==> config.mk <==
export PLATFORM = asap7
export DESIGN_NAME = bus_core_seq_flat
export DESIGN_NICKNAME = d
export VERILOG_FILES = /design/src/rtl/bus_core_pkg.sv /design/src/rtl/bus_core_seq_if.sv /design/src/rtl/bus_alu_cond.sv /design/src/rtl/bus_core_seq.sv /design/src/flat_wrapper.sv
export SDC_FILE = /design/constraint.sdc
export NUM_CORES = 1
export LEC_CHECK = 0
export BUFFER_PORTS_ARGS = -buffer_cell BUFx2_ASAP7_75t_R
export CORE_MARGIN = 1.5
export CORE_UTILIZATION = 55
export CORNER = BC
export DETAILED_ROUTE_END_ITERATION = 16
export PLACE_DENSITY = 0.81
export SETUP_SLACK_MARGIN = 10.0
export SYNTH_ARGS = -nofsm -noshare
export SYNTH_HDL_FRONTEND = slang
export SYNTH_SLANG_ARGS = --single-unit
==> constraint.sdc <==
# times in ps, capacitances in fF
create_clock -name clk -period 460 [get_ports clk]
set_input_delay 23 -clock clk [delete_from_list [all_inputs] [get_ports clk]]
set_output_delay 23 -clock clk [all_outputs]
set_load 0.5 [all_outputs]
==> src/rtl/bus_core_pkg.sv <==
// rtl/bus_core_pkg.sv - shared ISA constants and field positions for bus_core_seq
package bus_core_pkg;

  typedef enum logic [1:0] {
    OP_IMM  = 2'b00,
    OP_ALU  = 2'b01,
    OP_COPY = 2'b10,
    OP_JUMP = 2'b11
  } opcode_e;

  typedef enum logic [2:0] {
    ALU_OR, ALU_NAND, ALU_NOR, ALU_AND, ALU_ADD, ALU_SUB, ALU_XOR, ALU_XNOR
  } alu_op_e;

  typedef enum logic [2:0] {
    CC_NEVER, CC_EQ, CC_LT, CC_LE, CC_ALWAYS, CC_NE, CC_GE, CC_GT
  } cond_e;

  localparam logic [2:0] IO_IDX  = 3'd7;
  localparam int         OPC_LSB = 6;
  localparam int         SRC_LSB = 3;
  localparam int         DST_LSB = 0;
  localparam int         IMM_W   = 6;

endpackage

==> src/rtl/bus_core_seq_if.sv <==
// rtl/bus_core_seq_if.sv - ROM fetch and I/O handshake bundle of bus_core_seq
interface bus_core_seq_if #(
  parameter int DATA_W = 8,
  parameter int PC_W   = 8
);
  logic              run;
  logic [PC_W-1:0]   code_addr_out;
  logic [7:0]        code_in;
  logic [DATA_W-1:0] in_data;
  logic              in_valid;
  logic              in_ready;
  logic [DATA_W-1:0] out_data;
  logic              out_valid;
  logic              out_ready;

  modport master (
    input  run, code_in, in_data, in_valid, out_ready,
    output code_addr_out, in_ready, out_data, out_valid
  );

  modport slave (
    output run, code_in, in_data, in_valid, out_ready,
    input  code_addr_out, in_ready, out_data, out_valid
  );
endinterface

==> src/rtl/bus_alu_cond.sv <==
// rtl/bus_alu_cond.sv - combinational ALU and signed jump condition on R3
module bus_alu_cond
  import bus_core_pkg::*;
#(
  parameter int DATA_W = 8
) (
  input  logic [DATA_W-1:0] i_r1,
  input  logic [DATA_W-1:0] i_r2,
  input  logic [DATA_W-1:0] i_r3,
  input  logic [2:0]        i_op,
  input  logic [2:0]        i_cond,
  output logic [DATA_W-1:0] o_alu,
  output logic              o_jump_taken
);
  logic w_zero;
  logic w_neg;

  assign w_zero = (i_r3 == '0);
  assign w_neg  = i_r3[DATA_W-1];

  always_comb begin
    o_alu = '0;
    case (alu_op_e'(i_op))
      ALU_OR:   o_alu = i_r1 | i_r2;
      ALU_NAND: o_alu = ~(i_r1 & i_r2);
      ALU_NOR:  o_alu = ~(i_r1 | i_r2);
      ALU_AND:  o_alu = i_r1 & i_r2;
      ALU_ADD:  o_alu = i_r1 + i_r2;
      ALU_SUB:  o_alu = i_r1 - i_r2;
      ALU_XOR:  o_alu = i_r1 ^ i_r2;
      ALU_XNOR: o_alu = ~(i_r1 ^ i_r2);
    endcase
  end

  always_comb begin
    o_jump_taken = 1'b0;
    case (cond_e'(i_cond))
      CC_NEVER:  o_jump_taken = 1'b0;
      CC_EQ:     o_jump_taken = w_zero;
      CC_LT:     o_jump_taken = w_neg;
      CC_LE:     o_jump_taken = w_neg | w_zero;
      CC_ALWAYS: o_jump_taken = 1'b1;
      CC_NE:     o_jump_taken = ~w_zero;
      CC_GE:     o_jump_taken = ~w_neg;
      CC_GT:     o_jump_taken = ~w_neg & ~w_zero;
    endcase
  end
endmodule

==> src/rtl/bus_core_seq.sv <==
// rtl/bus_core_seq.sv - single-cycle 4-class core with PC, I/O handshakes and stalls
module bus_core_seq
  import bus_core_pkg::*;
#(
  parameter int DATA_W = 8,
  parameter int PC_W   = 8
) (
  input  logic           clk,
  input  logic           rst,
  bus_core_seq_if.master bus
);
  logic [DATA_W-1:0] r_regs [7];
  logic [DATA_W-1:0] r_out_data;
  logic              r_out_valid;
  logic [PC_W-1:0]   r_pc;

  opcode_e           w_opc;
  logic [2:0]        w_src;
  logic [2:0]        w_dst;
  logic              w_is_copy;
  logic              w_stall_in;
  logic              w_stall_out;
  logic              w_exec;
  logic [DATA_W-1:0] w_src_val;
  logic [DATA_W-1:0] w_alu;
  logic              w_taken;

  assign w_opc     = opcode_e'(bus.code_in[OPC_LSB +: 2]);
  assign w_src     = bus.code_in[SRC_LSB +: 3];
  assign w_dst     = bus.code_in[DST_LSB +: 3];
  assign w_is_copy = (w_opc == OP_COPY);

  assign w_stall_in  = w_is_copy && (w_src == IO_IDX) && !bus.in_valid;
  assign w_stall_out = w_is_copy && (w_dst == IO_IDX) && r_out_valid && !bus.out_ready;
  assign w_exec      = bus.run && !w_stall_in && !w_stall_out;

  always_comb begin
    w_src_val = bus.in_data;
    if (w_src != IO_IDX) w_src_val = r_regs[w_src];
  end

  bus_alu_cond #(.DATA_W(DATA_W)) u_alu_cond (
    .i_r1         (r_regs[1]),
    .i_r2         (r_regs[2]),
    .i_r3         (r_regs[3]),
    .i_op         (w_dst),
    .i_cond       (w_dst),
    .o_alu        (w_alu),
    .o_jump_taken (w_taken)
  );

  assign bus.in_ready      = bus.run && w_is_copy && (w_src == IO_IDX) && !w_stall_out;
  assign bus.code_addr_out = r_pc;
  assign bus.out_data      = r_out_data;
  assign bus.out_valid     = r_out_valid;

  // Drain is independent of run/stall; an executing COPY to the port overrides it.
  always_ff @(posedge clk) begin
    if (rst) begin
      r_pc        <= '0;
      r_out_data  <= '0;
      r_out_valid <= 1'b0;
      for (int i = 0; i < 7; i++) r_regs[i] <= '0;
    end else begin
      if (r_out_valid && bus.out_ready) r_out_valid <= 1'b0;
      if (w_exec) begin
        r_pc <= r_pc + PC_W'(1);
        case (w_opc)
          OP_IMM:  r_regs[0] <= DATA_W'(bus.code_in[IMM_W-1:0]);
          OP_ALU:  r_regs[3] <= w_alu;
          OP_COPY: begin
            if (w_dst == IO_IDX) begin
              r_out_data  <= w_src_val;
              r_out_valid <= 1'b1;
            end else begin
              r_regs[w_dst] <= w_src_val;
            end
          end
          OP_JUMP: if (w_taken) r_pc <= PC_W'(r_regs[0]);
        endcase
      end
    end
  end
endmodule

==> src/flat_wrapper.sv <==
// flat-port wrapper written by rule: the top's interface ports become plain ports
module bus_core_seq_flat import bus_core_pkg::*;
#(
  parameter int DATA_W = 8,
  parameter int PC_W   = 8
)
  (clk, rst, bus_run, bus_code_in, bus_in_data, bus_in_valid, bus_out_ready, bus_code_addr_out, bus_in_ready, bus_out_data, bus_out_valid);
  bus_core_seq_if #(.DATA_W(DATA_W), .PC_W(PC_W)) bus_i ();
  input  logic clk;
  input  logic rst;
  input wire logic [$bits(bus_i.run)-1:0] bus_run;
  input wire logic [$bits(bus_i.code_in)-1:0] bus_code_in;
  input wire logic [$bits(bus_i.in_data)-1:0] bus_in_data;
  input wire logic [$bits(bus_i.in_valid)-1:0] bus_in_valid;
  input wire logic [$bits(bus_i.out_ready)-1:0] bus_out_ready;
  output wire logic [$bits(bus_i.code_addr_out)-1:0] bus_code_addr_out;
  output wire logic [$bits(bus_i.in_ready)-1:0] bus_in_ready;
  output wire logic [$bits(bus_i.out_data)-1:0] bus_out_data;
  output wire logic [$bits(bus_i.out_valid)-1:0] bus_out_valid;
  assign bus_i.run = bus_run;
  assign bus_i.code_in = bus_code_in;
  assign bus_i.in_data = bus_in_data;
  assign bus_i.in_valid = bus_in_valid;
  assign bus_i.out_ready = bus_out_ready;
  assign bus_code_addr_out = bus_i.code_addr_out;
  assign bus_in_ready = bus_i.in_ready;
  assign bus_out_data = bus_i.out_data;
  assign bus_out_valid = bus_i.out_valid;
  bus_core_seq #(.DATA_W(DATA_W), .PC_W(PC_W)) u_core (.clk(clk), .rst(rst), .bus(bus_i));
endmodule
==> asap7_excerpts/config.mk <==
# Some lines of asap7/config.mk
# A value set with ?= is a default, which the design's own settings replace.
export DONT_USE_CELLS          = *x1p*_ASAP7* *xp*_ASAP7*
export DONT_USE_CELLS          += SDF* ICG*
export IO_PLACER_H             ?= M4
export IO_PLACER_V             ?= M5
export MIN_ROUTING_LAYER       ?= M2
export MIN_CLK_ROUTING_LAYER   ?= M4
export MAX_ROUTING_LAYER       ?= M7
==> asap7_excerpts/tech.lef <==
# Some lines of asap7/lef/asap7_tech_1x_201209.lef
LAYER M1
  TYPE ROUTING ;
  DIRECTION VERTICAL ;
  PITCH 0.036 ;
  WIDTH 0.018 ;
END M1
LAYER M2
  TYPE ROUTING ;
  DIRECTION HORIZONTAL ;
  WIDTH 0.018 ;
  PITCH 0.045 0.036 ;
END M2
LAYER M3
  TYPE ROUTING ;
  DIRECTION VERTICAL ;
  PITCH 0.036 ;
  WIDTH 0.018 ;
END M3
LAYER M4
  TYPE ROUTING ;
  DIRECTION HORIZONTAL ;
  PITCH 0.048 ;
  WIDTH 0.024 ;
END M4
LAYER M5
  TYPE ROUTING ;
  DIRECTION VERTICAL ;
  PITCH 0.048 ;
  WIDTH 0.024 ;
END M5
LAYER M6
  TYPE ROUTING ;
  DIRECTION HORIZONTAL ;
  PITCH 0.064 ;
  WIDTH 0.032 ;
END M6
LAYER M7
  TYPE ROUTING ;
  DIRECTION VERTICAL ;
  PITCH 0.064 ;
  WIDTH 0.032 ;
  TYPE ROUTING ;
  DIRECTION VERTICAL ;
END M7
# Some lines of asap7/lef/asap7sc7p5t_28_R_1x_220121a.lef
SITE asap7sc7p5t
  CLASS CORE ;
  SIZE 0.054 BY 0.270 ;
END asap7sc7p5t
==> asap7_excerpts/setRC.tcl <==
# Some lines of asap7/setRC.tcl
# Resistance in kohm and capacitance in fF, per um of wire. Final timing uses extracted values instead.
set_layer_rc -layer M2 -resistance 4.62311E-02 -capacitance 1.84542E-01
set_layer_rc -layer M3 -resistance 3.63251E-02 -capacitance 1.53955E-01
set_layer_rc -layer M4 -resistance 2.03083E-02 -capacitance 1.89434E-01
set_layer_rc -layer M5 -resistance 1.93005E-02 -capacitance 1.71593E-01
set_layer_rc -layer M6 -resistance 1.18619E-02 -capacitance 1.76146E-01
set_layer_rc -layer M7 -resistance 1.25311E-02 -capacitance 1.47030E-01
set_wire_rc -signal -resistance 3.23151E-02 -capacitance 1.73323E-01
set_wire_rc -clock -resistance 5.13971E-02 -capacitance 1.44549E-01
==> asap7_excerpts/cells.lib <==
/* An excerpt, not the whole library; the values are those that the flow read. It holds, for a
   selection of cell families, the type with the most total area after synthesis of the first run.
   Some cells of the worst setup path after layout of the first run are included. Some of that
   path's arcs have their delay table, in full. Where several tables fit an arc's edges, the slowest
   sets its delay; tables that set no delay on this path are left out. Further tables are examples,
   with their first few index points only. All files have the units and conditions of the first.
   Other cells, attributes and tables are omitted. */
/* asap7/lib/NLDM/asap7sc7p5t_AO_RVT_FF_nldm_211120.lib.gz */
library (asap7sc7p5t_AO_RVT_FF_nldm_211120) {
  delay_model : table_lookup;
  capacitive_load_unit (1,ff);
  leakage_power_unit : "1pW";
  time_unit : "1ps";
  voltage_unit : "1V";
  nom_temperature : 0;
  nom_voltage : 0.77;
  operating_conditions (PVT_0P77V_0C) {
    process : 1;
    temperature : 0;
    voltage : 0.77;
  }
  cell (AO21x1_ASAP7_75t_R) {
    area : 0.08748;
    leakage_power () {
      value : 82.0151;
    }
    pin (Y) {
      direction : output;
      function : "(A1 * A2) + (B)";
    }
    pin (A1) {
      direction : input;
      capacitance : 0.620008;
    }
    pin (A2) {
      direction : input;
      capacitance : 0.634173;
    }
    pin (B) {
      direction : input;
      capacitance : 0.634463;
    }
  }
}
/* asap7/lib/NLDM/asap7sc7p5t_OA_RVT_FF_nldm_211120.lib.gz */
library (asap7sc7p5t_OA_RVT_FF_nldm_211120) {
  cell (OA21x2_ASAP7_75t_R) {
    area : 0.10206;
    leakage_power () {
      value : 118.393;
    }
    pin (Y) {
      direction : output;
      function : "(A1 * B) + (A2 * B)";
    }
    pin (A1) {
      direction : input;
      capacitance : 0.618357;
    }
    pin (A2) {
      direction : input;
      capacitance : 0.64849;
    }
    pin (B) {
      direction : input;
      capacitance : 0.636321;
    }
  }
}
/* asap7/lib/NLDM/asap7sc7p5t_SIMPLE_RVT_FF_nldm_211120.lib.gz */
library (asap7sc7p5t_SIMPLE_RVT_FF_nldm_250407) {
  lu_table_template (delay_template_7x7) {
    variable_1 : input_net_transition;
    variable_2 : total_output_net_capacitance;
  }
  cell (AND2x2_ASAP7_75t_R) {
    area : 0.08748;
    pin (Y) {
      direction : output;
      function : "(A * B)";
      timing () {
        related_pin : "A";
        timing_sense : positive_unate;
        timing_type : combinational;
        cell_fall (delay_template_7x7) {
          index_1 ("5, 10, 20, 40, 80, 160, 320");
          index_2 ("1.44, 2.88, 5.76, 11.52, 23.04, 46.08, 92.16");
          values ( \
            "14.7889, 17.0451, 20.8803, 27.86, 41.3652, 68.1907, 121.715", \
            "16.4898, 18.7461, 22.5859, 29.5735, 43.0813, 69.8785, 123.438", \
            "19.8157, 22.0731, 25.917, 32.9184, 46.4411, 73.2667, 126.787", \
            "25.0816, 27.4386, 31.3662, 38.4146, 51.9648, 78.7589, 132.277", \
            "32.54, 35.0937, 39.1746, 46.3279, 59.9448, 86.7175, 140.217", \
            "43.3031, 46.1448, 50.5439, 57.8752, 71.442, 98.2539, 151.8", \
            "59.4116, 62.6412, 67.507, 75.2738, 89.032, 115.719, 169.205" \
          );
        }
      }
    }
    pin (A) {
      direction : input;
      capacitance : 0.565527;
    }
    pin (B) {
      direction : input;
      capacitance : 0.577011;
    }
  }
  cell (FAx1_ASAP7_75t_R) {
    area : 0.20412;
    pin (CON) {
      direction : output;
      function : "(!A * !B) + (!A * !CI) + (!B * !CI)";
      timing () {
        related_pin : "A";
        timing_sense : negative_unate;
        timing_type : combinational;
        when : "(B * !CI)";
        cell_rise (delay_template_7x7) {
          index_1 ("5, 10, 20, 40, 80, 160, 320");
          index_2 ("0.72, 1.44, 2.88, 5.76, 11.52, 23.04, 46.08");
          values ( \
            "14.0461, 17.826, 25.3027, 40.1653, 69.8588, 129.158, 247.807", \
            "15.4004, 19.193, 26.6919, 41.5799, 71.2777, 130.575, 249.227", \
            "17.8778, 21.6702, 29.188, 44.1122, 73.8166, 133.172, 251.794", \
            "21.6388, 25.9933, 33.9715, 48.9465, 78.7115, 138.073, 256.703", \
            "27.0701, 32.2789, 41.6533, 58.1938, 88.3049, 147.743, 266.43", \
            "34.8214, 41.4563, 52.8938, 72.6557, 106.498, 167.01, 285.841", \
            "46.884, 55.0603, 69.4359, 94.0629, 134.407, 203.157, 324.664" \
          );
        }
      }
    }
    pin (SN) {
      direction : output;
      function : "(A * B * !CI) + (A * !B * CI) + (!A * B * CI) + (!A * !B * !CI)";
    }
    pin (A) {
      direction : input;
      capacitance : 2.04328;
    }
    pin (B) {
      direction : input;
      capacitance : 2.24198;
    }
    pin (CI) {
      direction : input;
      capacitance : 1.65129;
    }
  }
  cell (NAND2x1_ASAP7_75t_R) {
    area : 0.08748;
    cell_leakage_power : 73.0228;
    leakage_power () {
      value : 73.0228;
    }
    pin (Y) {
      direction : output;
      function : "(!A) + (!B)";
    }
    pin (A) {
      direction : input;
      capacitance : 1.07898;
    }
    pin (B) {
      direction : input;
      capacitance : 1.08055;
    }
  }
  cell (OR2x2_ASAP7_75t_R) {
    area : 0.08748;
    pin (Y) {
      direction : output;
      function : "(A) + (B)";
      timing () {
        related_pin : "A";
        timing_sense : positive_unate;
        timing_type : combinational;
        cell_fall (delay_template_7x7) {
          index_1 ("5, 10, 20, 40, 80, 160, 320");
          index_2 ("1.44, 2.88, 5.76, 11.52, 23.04, 46.08, 92.16");
          values ( \
            "16.6202, 19.0773, 23.1727, 30.3887, 44.0183, 70.8838, 124.417", \
            "17.8061, 20.2612, 24.362, 31.584, 45.2245, 72.0898, 125.627", \
            "20.041, 22.4971, 26.5933, 33.8285, 47.4623, 74.31, 127.844", \
            "23.4809, 26.0188, 30.2268, 37.5396, 51.2088, 78.0433, 131.603", \
            "28.4383, 31.1127, 35.4661, 42.9243, 56.6673, 83.543, 137.121", \
            "35.5634, 38.444, 43.0284, 50.6756, 64.5327, 91.4871, 145.055", \
            "45.8059, 49.0244, 54.0396, 62.037, 76.1454, 103.123, 156.634" \
          );
        }
      }
    }
    pin (A) {
      direction : input;
      capacitance : 0.574119;
    }
    pin (B) {
      direction : input;
      capacitance : 0.572042;
    }
  }
}
/* asap7/lib/NLDM/asap7sc7p5t_SEQ_RVT_FF_nldm_220123.lib */
library (asap7sc7p5t_SEQ_RVT_FF_nldm_220123) {
  power_lut_template (passive_power_template_7x1) {
    variable_1 : input_transition_time;
  }
  cell (DFFHQNx1_ASAP7_75t_R) {
    area : 0.2916;
    leakage_power () {
      value : 150.698;
    }
    pin (QN) {
      direction : output;
      function : "IQN";
    }
    pin (CLK) {
      direction : input;
      capacitance : 0.52201;
      internal_power () {
        when : "(!D * !QN)";
        fall_power (passive_power_template_7x1) {
          index_1 ("5, 10");
          values ( \
            "0.729938, 0.724046" \
          );
        }
      }
    }
    pin (D) {
      direction : input;
      capacitance : 0.62135;
    }
    ff (IQN,IQNN) {
      clocked_on : "CLK";
      next_state : "!D";
    }
  }
}
### Yosys cells after proc, flatten, opt, wreduce, memory -nomap -nowiden

Memories as Yosys holds them, arrays and structs flattened.
Index checks and enable logic that the tools add are counted.

* bits in registers: 17
* latch bits: 0
* RAM bits: 56
* memory bits (read-only): 0
* input port bits: 21
* output and inout port bits: 18
* memories kept: 1

* add/sub/neg operators: 3
* multipliers: 0
* div/mod/pow operators: 0
* order comparisons: 0
* equal/unequal tests: 12
* shift operators: 0
* multiplexer cells: 29
* bitwise gates (word level): 12
* reductions and logical operators: 20

Memories
* u_core.r_regs: depth 7, bits a word 8, read ports 5, clocked after memory_dff 0, wr ports 7, line bus_core_seq.sv:12 `logic [DATA_W-1:0] r_regs [7];`

Operators by type and width (count)
* 8-bit case mux with 8 select lines: 1
* 8-bit two-way mux: 6
* 8-bit inverter: 3
* 1-bit two-way mux: 20
* 3-bit equality test (second input constant): 5
* 1-bit logical AND: 11
* 8-bit by 1-bit adder with 8-bit output (second input constant): 1
* 8-bit adder: 1
* 8-bit AND: 1
* 8-bit zero test: 1
* 8-bit OR: 1
* 1-bit case mux with 8 select lines: 1
* 8-bit OR reduction: 1
* 8-bit subtractor: 1
* 8-bit bitwise XOR: 1
* 3-bit by 2-bit equality test with 1-bit output (second input constant): 2
* 2-bit equality test (second input constant): 2
* 1-bit zero test: 4
* 3-bit by 1-bit equality test with 1-bit output (second input constant): 1
* 3-bit zero test: 1
* 3-bit two-way mux: 1
* 3-bit inequality test (second input constant): 1
* 1-bit OR: 3
* 3-bit AND reduction: 1
* 4 further kinds: 5

### Logic depth before layout (Yosys ltp)

Gate-level depths: netlist of the first run.

* depth in word-level cells: 11
* mapped depth: 12
* gate-level depth less buffers: 10

### Cells and area by module

From an unflattened synthesis of the first run, not the netlist that was laid out.

* cells, all modules: 686
* area, all modules: 82.844 sq um

Modules (own cells, without submodules)
* bus_core_seq: instances 1, cells an instance 524, area each 64.939 sq um, seq. area each 21.287 sq um
* bus_alu_cond: instances 1, cells an instance 162, area each 17.904 sq um, seq. area each 0.000 sq um

### Least setup slack after synthesis of the first run

OpenSTA, ideal clock, no wires.

* path type: register -> register
* start point: memory u_core.r_regs[2][1]
* end point: memory u_core.r_regs[6][2]
* library setup time: 10.1 ps
* data arrival time: 281.1 ps
* required time: 449.9 ps
* slack: 168.8 ps
* stages on the path, launching flop included: 12
* clock period less this slack: 291.2 ps
* cell sequence: DFFHQNx1 > BUFx3 > AND2x2 > AO32x1 > OR2x2 > FAx1 > XNOR2x2 > XNOR2x2 > AO221x1 > AO22x1 > AO21x1 > OA211x2

RTL lines (line)
* start: declaration: bus_core_seq.sv:12

### Cells and area after synthesis of the first run, for the excerpt's cell types

Instances and area
* DFFHQNx1: count 73, total area 21.287 sq um
* AO21x1: count 82, total area 7.173 sq um
* OA21x2: count 67, total area 6.838 sq um
* NAND2x1: count 55, total area 4.811 sq um
* AND2x2: count 25, total area 2.187 sq um
* OR2x2: count 8, total area 0.700 sq um
* FAx1: count 1, total area 0.204 sq um
* other types (38): count 364, total area 35.663 sq um
* total: count 675, total area 78.863 sq um

### Cell delays on the worst setup path of the routed design of the first run

Extracted parasitics: loads include the wires, and delays are computed at the effective capacitance, not at the whole load.

* path type: register -> register
* clock arrival at the launching flip-flop: 46.4 ps

Arcs
* DFFHQNx1: pins CLK to QN, edge in and out rise to fall, input wire delay 0.0 ps, slew at the input 16.5 ps, output load 8.90 fF, arc delay 61.1 ps
* AND2x2: pins A to Y, edge in and out fall to fall, input wire delay 0.9 ps, slew at the input 56.2 ps, output load 0.57 fF, arc delay 26.6 ps
* AO32x1: pins A3 to Y, edge in and out fall to fall, input wire delay 0.0 ps, slew at the input 6.9 ps, output load 2.17 fF, arc delay 26.7 ps
* OR2x2: pins A to Y, edge in and out fall to fall, input wire delay 0.2 ps, slew at the input 16.8 ps, output load 2.06 fF, arc delay 20.3 ps
* FAx1: pins A to CON, edge in and out fall to rise, input wire delay 0.1 ps, slew at the input 9.8 ps, output load 2.40 fF, arc delay 24.1 ps
* XNOR2x2: pins B to Y, edge in and out rise to rise, input wire delay 0.1 ps, slew at the input 45.5 ps, output load 1.21 fF, arc delay 28.3 ps
* XNOR2x2: pins B to Y, edge in and out rise to fall, input wire delay 0.1 ps, slew at the input 9.1 ps, output load 0.66 fF, arc delay 24.1 ps
* AO221x1: pins A2 to Y, edge in and out fall to fall, input wire delay 0.1 ps, slew at the input 6.6 ps, output load 0.55 fF, arc delay 20.8 ps
* AO22x1: pins B1 to Y, edge in and out fall to fall, input wire delay 0.0 ps, slew at the input 8.6 ps, output load 0.78 fF, arc delay 19.1 ps
* AO21x1: pins B to Y, edge in and out fall to fall, input wire delay 0.1 ps, slew at the input 9.2 ps, output load 6.08 fF, arc delay 28.8 ps
* OA211x2: pins A2 to Y, edge in and out fall to fall, input wire delay 1.4 ps, slew at the input 35.7 ps, output load 0.66 fF, arc delay 29.5 ps

* data arrival time: 359.1 ps
* required time: 505.3 ps
* slack: 146.2 ps

==> flow_summary.json, run 1 <==
{
  "status": "complete, no violations",
  "fill_cells": 690,
  "switching_share_pct": 27.5,
  "regToRegSetupSlack_ps": 146,
  "power_density_nw_per_um2": 7410,
  "cp.arrival_ps": 359,
  "cts_buffer_depth": 2,
  "cp_max_fo": 11,
  "end_kind": "flip-flop",
  "cts_sinks": 73,
  "synth_cell_types": 45,
  "num_vias": 6247,
  "crit_top_cell": "XNOR2x2",
  "fmax_mhz": 3190,
  "drc_errors": 0,
  "start_kind": "flip-flop",
  "clkPwrFrac_pct": 32.5,
  "cp.depth": 10,
  "syn-num-nets": 697,
  "irDropWorstVdd_uv": 3380,
  "seq_area_frac_synth_pct": 27.0,
  "dieArea_sq_um": 224,
  "die_w_um": 15.0,
  "timing.critical_path.buf_inv": 0,
  "drive_gt1_share_pct": 35.3,
  "dp_hpwl_mm": 1.30,
  "synth_flop_cell": "DFFHQNx1",
  "cp_cell_sequence": "AND2x2 -> AO32x1 -> OR2x2 -> FAx1 -> XNOR2x2 -> XNOR2x2 -> AO221x1 -> AO22x1 -> AO21x1 -> OA211x2",
  "critPathKind": "flip-flop to flip-flop",
  "setup_tns_ps": 0,
  "yosysWarnings": 2,
  "worstReg2RegStart": "u_core.r_regs[2][1]",
  "p_leak_nw": 55.9,
  "worst_slew_pin_slew_ps": 113,
  "grt_pass1_wl_mm": 2.76,
  "whs_ps": 8.40,
  "synthesis.area_sq_um": 78.9,
  "maxCapViolCount": 0,
  "first_pass_iters": 4,
  "layout_commonest_cell": "AO21x1",
  "postCtsSetupRepairBufs": 0,
  "crit_slowest_cell": "DFFHQNx1",
  "crit_start": "u_core.r_regs[2][1]",
  "grt_pass1_vias": 5507,
  "setup_viol": 0,
  "drt-wirelength-per-cell_um": 2.32,
  "seqPwrFrac_pct": 44.3,
  "hp-class": "input pin to flip-flop",
  "grt_use_total_pct": 9.36,
  "p_int_w": 0.000442,
  "row_count": 43,
  "synth_cells": 675,
  "avgSynthCellArea_sq_um": 0.117,
  "multi_input_area_sq_um": 50.0,
  "drv_slew": 0,
  "antenna_left": 0,
  "period_needed_ps": 314,
  "numCtsBuffers": 9,
  "io_pins": 39,
  "power.switching_w": 0.000168,
  "crit_path_end": "u_core.r_regs[6][2]",
  "hold_viol": 0,
  "fin_crit_sh_pct": 68.2,
  "io_buffers": 38,
  "grt_setup_unrepaired": "false",
  "ff2ff_path_depth": 10,
  "clk_latency_ps": 47,
  "gr-total-overflow": 0,
  "ctsHtreeMaxLevel": 3,
  "core_area_sq_um": 139,
  "ys_ff_latch": 73,
  "die-height_um": 15.0,
  "ys_async_sr_fraction_pct": 0,
  "grt_max_degree": 43,
  "skew_ps": 2.65,
  "nNetsFinal": 698,
  "via_per_inst": 8.16,
  "max_slew_margin_pct": 64.8,
  "rr_endpoint": "u_core.r_regs[6][2]",
  "start_util_pct": 56.9,
  "regArea_sq_um": 21.3,
  "area_growth_pct": 4.36,
  "cts_root_buffer": "BUFx4",
  "cts_tree": "done",
  "max_stage_delay_ps": 61,
  "antennaDiodeCount": 0,
  "drtIter0Drc": 175,
  "drt-total-wl_mm": 1.78,
  "final_cell_mix": "AO21x1, DFFHQNx1, INVx1, OA21x2, NAND2x1",
  "clk_pin_slew_ps": 17,
  "crit_required_ps": 505,
  "pwr-share-comb_pct": 23.2,
  "gp_congestion": 0.605,
  "cpLargestDelayFamily": "compound AO/OA/AOI/OAI gates"
}
==> area by class of cell <==
cell class	count	share of cell area (%)
clock buffer	15	2.53
inverter	72	3.88
multi-input combinational	477	60.8
sequential	73	25.9
tap	86	3.05
timing repair buffer	43	3.88
==> registers in the layout (all words and copies together) (netlist names) <==
| register | cells |
|---|---|
| u_core.bus.out_valid | 1 |
| u_core.bus.out_data | 8 |
| u_core.bus.code_addr_out | 8 |
| u_core.r_regs | 56 |
==> per-layer routing <==
metal / up-vias / GRT usage [%] / routed length [um]
M5: 0 / 2.18 / 45
M4: 48 / 2.40 / 204
M6: 0 / 0 / 0
M1: 2354 / - / -
M2: 3349 / 21.0 / 627
M7: - / 0 / 0
M3: 496 / 19.6 / 902
==> worst register-to-register path: cells and delay by family (launching register included) <==
kind | cells | stage delay, ps
AO/OA/AOI/OAI | 5 | 126
flip-flops | 1 | 61
XOR/XNOR | 2 | 53
AND/OR/NAND/NOR | 2 | 48
adder cells (fa/ha/maj) | 1 | 24
==> power groups by stage <==
stage,Clock [W],Combinational [W],Sequential [W]
6_report,0.000199,0.000141,0.000270
5_1_grt,0.000206,0.000146,0.000270
4_1_cts,0.000199,0.000140,0.000270
3_5_place_dp,0,0.000139,0.000278
3_3_place_gp,0,0.000138,0.000278
2_1_floorplan,0,0.000131,0.000272
==> cell families (layout without fill, tap and decap cells) <==
logic type                 Yosys count  after routing  share of synthesized area, %
AOI/OAI and AO/OA                  258            258                          35.6
xor gates and xnor gates            26             26                          5.36
adders and majority gates            4              4                         0.758
buffers and inverters              125            130                          9.56
DFF                                 73             73                          27.0
and+or+nand+nor                    189            189                          21.8
==> synthesized netlist by cell type (10+ instances only) <==
| cell type | number | area share, % |
|---|---|---|
| OAI21x1 | 19 | 2.8 |
| INVx1 | 70 | 3.9 |
| OA21x2 | 67 | 8.7 |
| AND3x1 | 20 | 2.2 |
| BUFx2 | 38 | 3.5 |
| OA211x2 | 42 | 6.2 |
| XNOR2x2 | 20 | 4.1 |
| NAND2x1 | 55 | 6.1 |
| NOR2x1 | 20 | 2.2 |
| BUFx3 | 10 | 1.1 |
| DFFHQNx1 | 73 | 27 |
| AO21x1 | 82 | 9.1 |
| AND2x2 | 25 | 2.8 |
| OR3x1 | 43 | 4.8 |
| AO22x1 | 10 | 1.7 |
==> worst min-delay path by stage <==
stage,startpoint,end,slack (ps),cells past startpoint
CTS,bus_out_ready,u_core.bus.out_valid,8,4
global placement,u_core.r_regs[4][3],u_core.r_regs[4][3],43,2
finish,bus_out_ready,u_core.bus.out_valid,8,4
floorplan,bus_out_ready,u_core.bus.out_valid,32,2
detailed placement,u_core.r_regs[4][3],u_core.r_regs[4][3],43,2
global route,bus_out_ready,u_core.bus.out_valid,7,4
==> stage by stage <==
step / setup slack, ps / instances / power [W] / cell area (sq um) / util, %
floorplan: 169 / 675 / 0.000403 / 78.9 / -
finish: 146 / 766 / 0.000610 / 82.3 / 59.4
CTS: 148 / 766 / 0.000608 / 82.3 / 59.4
detailed placement: 104 / 750 / 0.000418 / 80.1 / 57.8
global route: 140 / 766 / 0.000622 / 82.3 / 59.4
global placement: 109 / 750 / 0.000416 / 80.1 / 57.8
==> timing repair <==
item,4_1_cts,5_1_grt
hold buffers,1,0
gates resized for setup,0,0
hold endpoints to repair,1,0
Note: power is estimated with default switching activity, not from simulation.
==> inputs of run 2 (changes only) <==
clock period = 290 ps   (was 460 ps; I/O delays follow)
==> run 2 against run 1 <==
Net effect:
- highest routed layer unchanged
- clock power increased by 50%
- clock skew grew 0.39 ps
- largest cell class unchanged
- sequential share of layout area down 0.89 points
- register-to-register slack lost 140 ps
- flip-flop and latch count did not move
- total power rose by 57%
- sequential power rose by 57%
- via count rose by 1.4%
- final cell count up 4.4%
- combinational power rose by 67%
- design area up 3.6%
==> flow_summary.json, run 2 (synthesis gave the netlist of run 1 again) <==
{
  "irDropWorstVdd_uv": 6220,
  "clk_latency_ps": 48,
  "cts_sinks": 73,
  "clk_pin_slew_ps": 18,
  "numCtsBuffers": 9,
  "drv_slew": 0,
  "crit_required_ps": 336,
  "antenna_left": 0,
  "fill_cells": 703,
  "grt_use_total_pct": 9.74,
  "p_leak_nw": 59.8,
  "crit_path_end": "u_core.r_regs[6][2]",
  "status": "complete, no violations",
  "antennaDiodeCount": 0,
  "setup_tns_ps": 0,
  "ff2ff_path_depth": 10,
  "core_area_sq_um": 139,
  "cp_max_fo": 7,
  "dieArea_sq_um": 224,
  "final_cell_area_sq_um": 85.2,
  "crit_start": "u_core.r_regs[2][1]",
  "postCtsSetupRepairBufs": 0,
  "nNetsFinal": 732,
  "worst_slew_pin_slew_ps": 93.1,
  "period_needed_ps": 280,
  "regToRegSetupSlack_ps": 10,
  "final_cells": 800,
  "via_per_inst": 7.92,
  "start_util_pct": 56.9,
  "grt_pass1_wl_mm": 2.90,
  "gp_congestion": 0.554,
  "hp-class": "input pin to flip-flop",
  "dpl.cell_count": 781,
  "setup_ws_ps": 9.97,
  "die-height_um": 15.0,
  "drt-wirelength-per-cell_um": 2.27,
  "dp_hpwl_mm": 1.34,
  "fin_crit_sh_pct": 96.6,
  "drc_errors": 0,
  "row_count": 43,
  "maxCapViolCount": 0,
  "max_slew_margin_pct": 70.9,
  "layout_commonest_cell": "AO21x1",
  "m4WireLength_um": 198,
  "regMostFlops": "u_core.r_regs",
  "cts_root_buffer": "BUFx4",
  "drtIter0Drc": 135,
  "skew_ps": 3.04,
  "cts_buffer_depth": 2,
  "area_growth_pct": 8.10,
  "ctsHtreeMaxLevel": 3,
  "grt_max_degree": 43,
  "fmax_mhz": 3570,
  "p_total_w": 0.000959,
  "start_kind": "flip-flop",
  "hold_viol": 0,
  "rr_endpoint": "u_core.r_regs[6][2]",
  "cts_tree": "done",
  "wl_m3_um": 947,
  "first_pass_iters": 4,
  "critPathKind": "flip-flop to flip-flop",
  "io_pins": 39,
  "pre_cts_ws_ps": 7.92,
  "grt_pass1_vias": 5852,
  "cp.arrival_ps": 326,
  "end_kind": "flip-flop",
  "num_vias": 6336,
  "post_dp_cell_area_sq_um": 83.0,
  "wl_m2_um": 639,
  "drive_gt1_share_pct": 38.5,
  "setup_viol": 0,
  "worstReg2RegStart": "u_core.r_regs[2][1]",
  "gr-total-overflow": 0,
  "power_density_nw_per_um2": 11200,
  "final_cell_mix": "AO21x1, DFFHQNx1, INVx1, OA21x2, NAND2x1",
  "io_buffers": 38,
  "largest_reg_flops": 56,
  "grt_setup_unrepaired": "true",
  "drt-total-wl_mm": 1.82,
  "die_w_um": 15.0
}
-- run 2: cell types whose count changed in the layout (fill, tap and decap cells not counted) --
cell    delta
AO21x2     +1
BUFx4f     -1
AO21x1     -1
BUFx12     -1
BUFx2      +2
INVx3      +2
BUFx3     +28
INVx5      +1
BUFx6f     +3
-- run 2: how the worst min path moves through the flow --
stage / depth (start not counted) / startpoint / slack (ps) / to
after detailed placement: 2 / rst / 34 / u_core.bus.code_addr_out[0]
final: 4 / bus_code_in[6] / 4 / u_core.bus.out_valid
after floorplan: 2 / bus_out_ready / 24 / u_core.bus.out_valid
after CTS: 4 / bus_code_in[6] / 3 / u_core.bus.out_valid
after global placement: 2 / rst / 35 / u_core.bus.code_addr_out[0]
after global routing: 4 / bus_code_in[6] / 2 / u_core.bus.out_valid
-- run 2: cell type report --
type,instances,area (sq um),share of cell area [%]
Multi-Input combinational cell,477,50.1,58.7
Sequential cell,73,21.3,25.0
Timing Repair Buffer,77,6.30,7.39
Inverter,72,3.19,3.75
Tap cell,86,2.51,2.94
Clock buffer,12,1.66,1.95
Clock inverter,3,0.248,0.291
-- run 2: worst max-delay path, stage by stage (launching register included) --
cell and delay (ps):
DFFHQNx1 49, AND2x2 20, AO32x1 23, OR2x2 20
FAx1 24, XNOR2x2 27, XNOR2x2 24, AO221x1 21
AO22x1 19, AO21x2 25, OA211x2 24
-- run 2: timing repair --
| action | in CTS | in global routing |
|---|---|---|
| gates resized for setup | 0 | 0 |
| endpoints found under the setup margin | 0 | 7 |
| hold buffers | 4 | 0 |
| endpoints found under the hold margin | 3 | 0 |
-- run 2: through the flow --
step	hold slack, ps	utilization [%]
after floorplan	23.6	-
after global placement	34.6	59.9
after detailed placement	34.4	59.9
after CTS	2.52	61.5
after global routing	1.89	61.5
final	3.64	61.5
-- run 2: report_power, final --
group,switching [W],leakage (nW),internal [W]
logic,0.000115,46.2,0.000122
clock network,0.000145,1.59,0.000154
registers,0.0000203,11.9,0.000403
total,0.000280,59.8,0.000679
-- run 2: metal layers --
metal / up-vias / track usage [%] / part of all wire (%)
M1: 2423 / - / -
M2: 3437 / 21.8 / 35
M3: 434 / 20.7 / 52
M4: 42 / 2.84 / 11
M5: 0 / 1.55 / 1.8
M6: 0 / 0 / 0
M7: - / 0 / 0
==> inputs of run 3 (changes only) <==
REMOVE_ABC_BUFFERS = 1   (was unset)
==> run 3 against run 2 <==
Net effect:
- register-to-register slack hardly changed
- routed wire length rose by 2.0%
- critical path type unchanged
- highest routed layer is now M6
- first-iteration DRC count grew 47%
==> flow_summary.json, run 3 (synthesis gave the netlist of run 1 again) <==
{
  "status": "complete, no violations",
  "num_vias": 6415,
  "dieArea_sq_um": 224,
  "power_density_nw_per_um2": 11300,
  "cts_buffer_depth": 2,
  "gr-total-overflow": 0,
  "irDropWorstVdd_uv": 5450,
  "clk_latency_ps": 49,
  "io_buffers": 38,
  "grt_max_degree": 43,
  "rr_endpoint": "u_core.r_regs[6][2]",
  "cts_sinks": 73,
  "fmax_mhz": 3570,
  "regToRegSetupSlack_ps": 10,
  "drv_slew": 0,
  "max_slew_margin_pct": 74.8,
  "grt_pass1_vias": 5765,
  "via_per_inst": 7.99,
  "hold_depth": 3,
  "fin_util_pct": 61.7,
  "antenna_left": 0,
  "first_pass_iters": 4,
  "cpLargestDelayFamily": "compound AO/OA/AOI/OAI gates",
  "regMostFlops": "u_core.r_regs",
  "fin_crit_sh_pct": 96.6,
  "max_stage_delay_ps": 47,
  "post_dp_cell_area_sq_um": 83.3,
  "cp_cell_sequence": "BUFx3 -> NOR2x1 -> OA31x2 -> OR2x2 -> FAx1 -> XNOR2x2 -> XNOR2x2 -> AO221x1 -> AO22x1 -> AO21x2 -> OA211x2",
  "start_util_pct": 56.9,
  "drive_gt1_share_pct": 38.8,
  "cp.arrival_ps": 328,
  "hp-class": "input pin to flip-flop",
  "grt_use_total_pct": 9.84,
  "setup_viol": 0,
  "final_cells": 803,
  "hold_viol": 0,
  "drtIter0Drc": 199,
  "die-height_um": 15.0,
  "final_cell_mix": "AO21x1, DFFHQNx1, INVx1, OA21x2, NAND2x1",
  "die_w_um": 15.0,
  "core_area_sq_um": 139,
  "p_leak_nw": 60.1,
  "area_growth_pct": 8.47,
  "maxCapViolCount": 0,
  "cts_tree": "done",
  "grt_pass1_wl_mm": 2.88,
  "antennaDiodeCount": 0,
  "final_cell_area_sq_um": 85.5,
  "cp_max_fo": 7,
  "layout_commonest_cell": "AO21x1",
  "gp_congestion": 0.576,
  "io_pins": 39,
  "grt_setup_unrepaired": "true",
  "end_kind": "flip-flop",
  "skew_ps": 3.18,
  "drc_errors": 0,
  "timing.critical_path.buf_inv": 1,
  "dp_hpwl_mm": 1.35,
  "largest_reg_flops": 56,
  "worstReg2RegStart": "u_core.r_regs[2][1]",
  "dpl.cell_count": 784,
  "fill_cells": 713,
  "crit_slowest_cell": "DFFHQNx1",
  "crit_top_cell": "XNOR2x2",
  "ff2ff_path_depth": 11,
  "drt-wirelength-per-cell_um": 2.31,
  "start_kind": "flip-flop",
  "clk_pin_slew_ps": 19,
  "row_count": 43,
  "hp-start": "rst",
  "worst_slew_pin_slew_ps": 80.7,
  "period_needed_ps": 280,
  "crit_required_ps": 338,
  "numCtsBuffers": 9,
  "cts_root_buffer": "BUFx4",
  "nNetsFinal": 734,
  "drt-total-wl_mm": 1.85,
  "ctsHtreeMaxLevel": 3,
  "hold_end": "u_core.bus.code_addr_out[0]",
  "critPathKind": "flip-flop to flip-flop"
}
run 3: cell types whose count changed in the layout (fill, tap and decap cells not counted):
cell,before,now
BUFx12,1,3
INVx3,3,2
BUFx24,1,0
BUFx2,43,40
INVx5,1,3
BUFx3,32,36
run 3: what timing repair did:
item,in CTS,in global routing
setup buffers,0,1
pin swaps,2,2
hold endpoints to repair,1,0
setup endpoints to repair,7,9
gates resized for setup,1,0
hold buffers,2,0
run 3: layout make-up:
cell class	instances	area, sq um	share of cell area, %
clock buffers	12	1.62	1.89
well taps	86	2.51	2.93
multi-input cells	477	50.1	58.5
repair buffers	79	6.50	7.60
inverters	72	3.19	3.73
flip-flops and latches	73	21.3	24.9
clock inverters	4	0.379	0.443
run 3: per-stage QoR:
| step | hold slack (ps) | setup slack (ps) | power [W] | TNS, ps |
|---|---|---|---|---|
| after CTS | 6.49 | 9.73 | 0.000966 | 0 |
| final | 5.69 | 9.81 | 0.000968 | 0 |
| after detailed placement | 37.8 | -2.98 | 0.000673 | -2.98 |
| after global routing | 6.87 | 5.12 | 0.000988 | 0 |
| after floorplan | 9.76 | -9.90 | 0.000611 | -14.7 |
| after global placement | 37.7 | 1.69 | 0.000669 | 0 |
run 3: worst reg2reg max path, stage delays in order, from the launching register on:
cell and delay (ps):
DFFHQNx1 47, BUFx3 18, NOR2x1 7, OA31x2 22, OR2x2 19, FAx1 24, XNOR2x2 28, XNOR2x2 24
AO221x1 21, AO22x1 19, AO21x2 25, OA211x2 27
run 3: power breakdown:
part	leakage (nW)	internal, W	switching [W]	total, W
Clock	1.66	0.000154	0.000152	0.000306
Sequential	11.9	0.000403	0.0000202	0.000423
Combinational	46.5	0.000122	0.000117	0.000239
run 3: routing by layer:
layer  routed length (um)  up-vias  track usage [%]  share of wire, %
M1                      -     2426                -                 -
M7                      0        -                0                 0
M2                    639     3435             21.7                34
M6                      2        0                0              0.11
M4                    218       62             2.18                12
M5                     64        2             3.08               3.5
M3                    930      490             20.7                50
run 3: worst max-delay path by stage:
stage / start / endpoint / slack (ps) / cells past startpoint
after floorplan: u_core.r_regs[2][1] / u_core.r_regs[6][2] / -10 / 10
after global placement: u_core.r_regs[2][1] / u_core.r_regs[6][2] / 2 / 11
after detailed placement: u_core.r_regs[2][1] / u_core.r_regs[6][2] / -3 / 10
after CTS: u_core.r_regs[2][1] / u_core.r_regs[6][2] / 10 / 10
after global routing: u_core.r_regs[2][1] / u_core.r_regs[6][2] / 5 / 11
final: u_core.r_regs[2][1] / u_core.r_regs[6][2] / 10 / 11
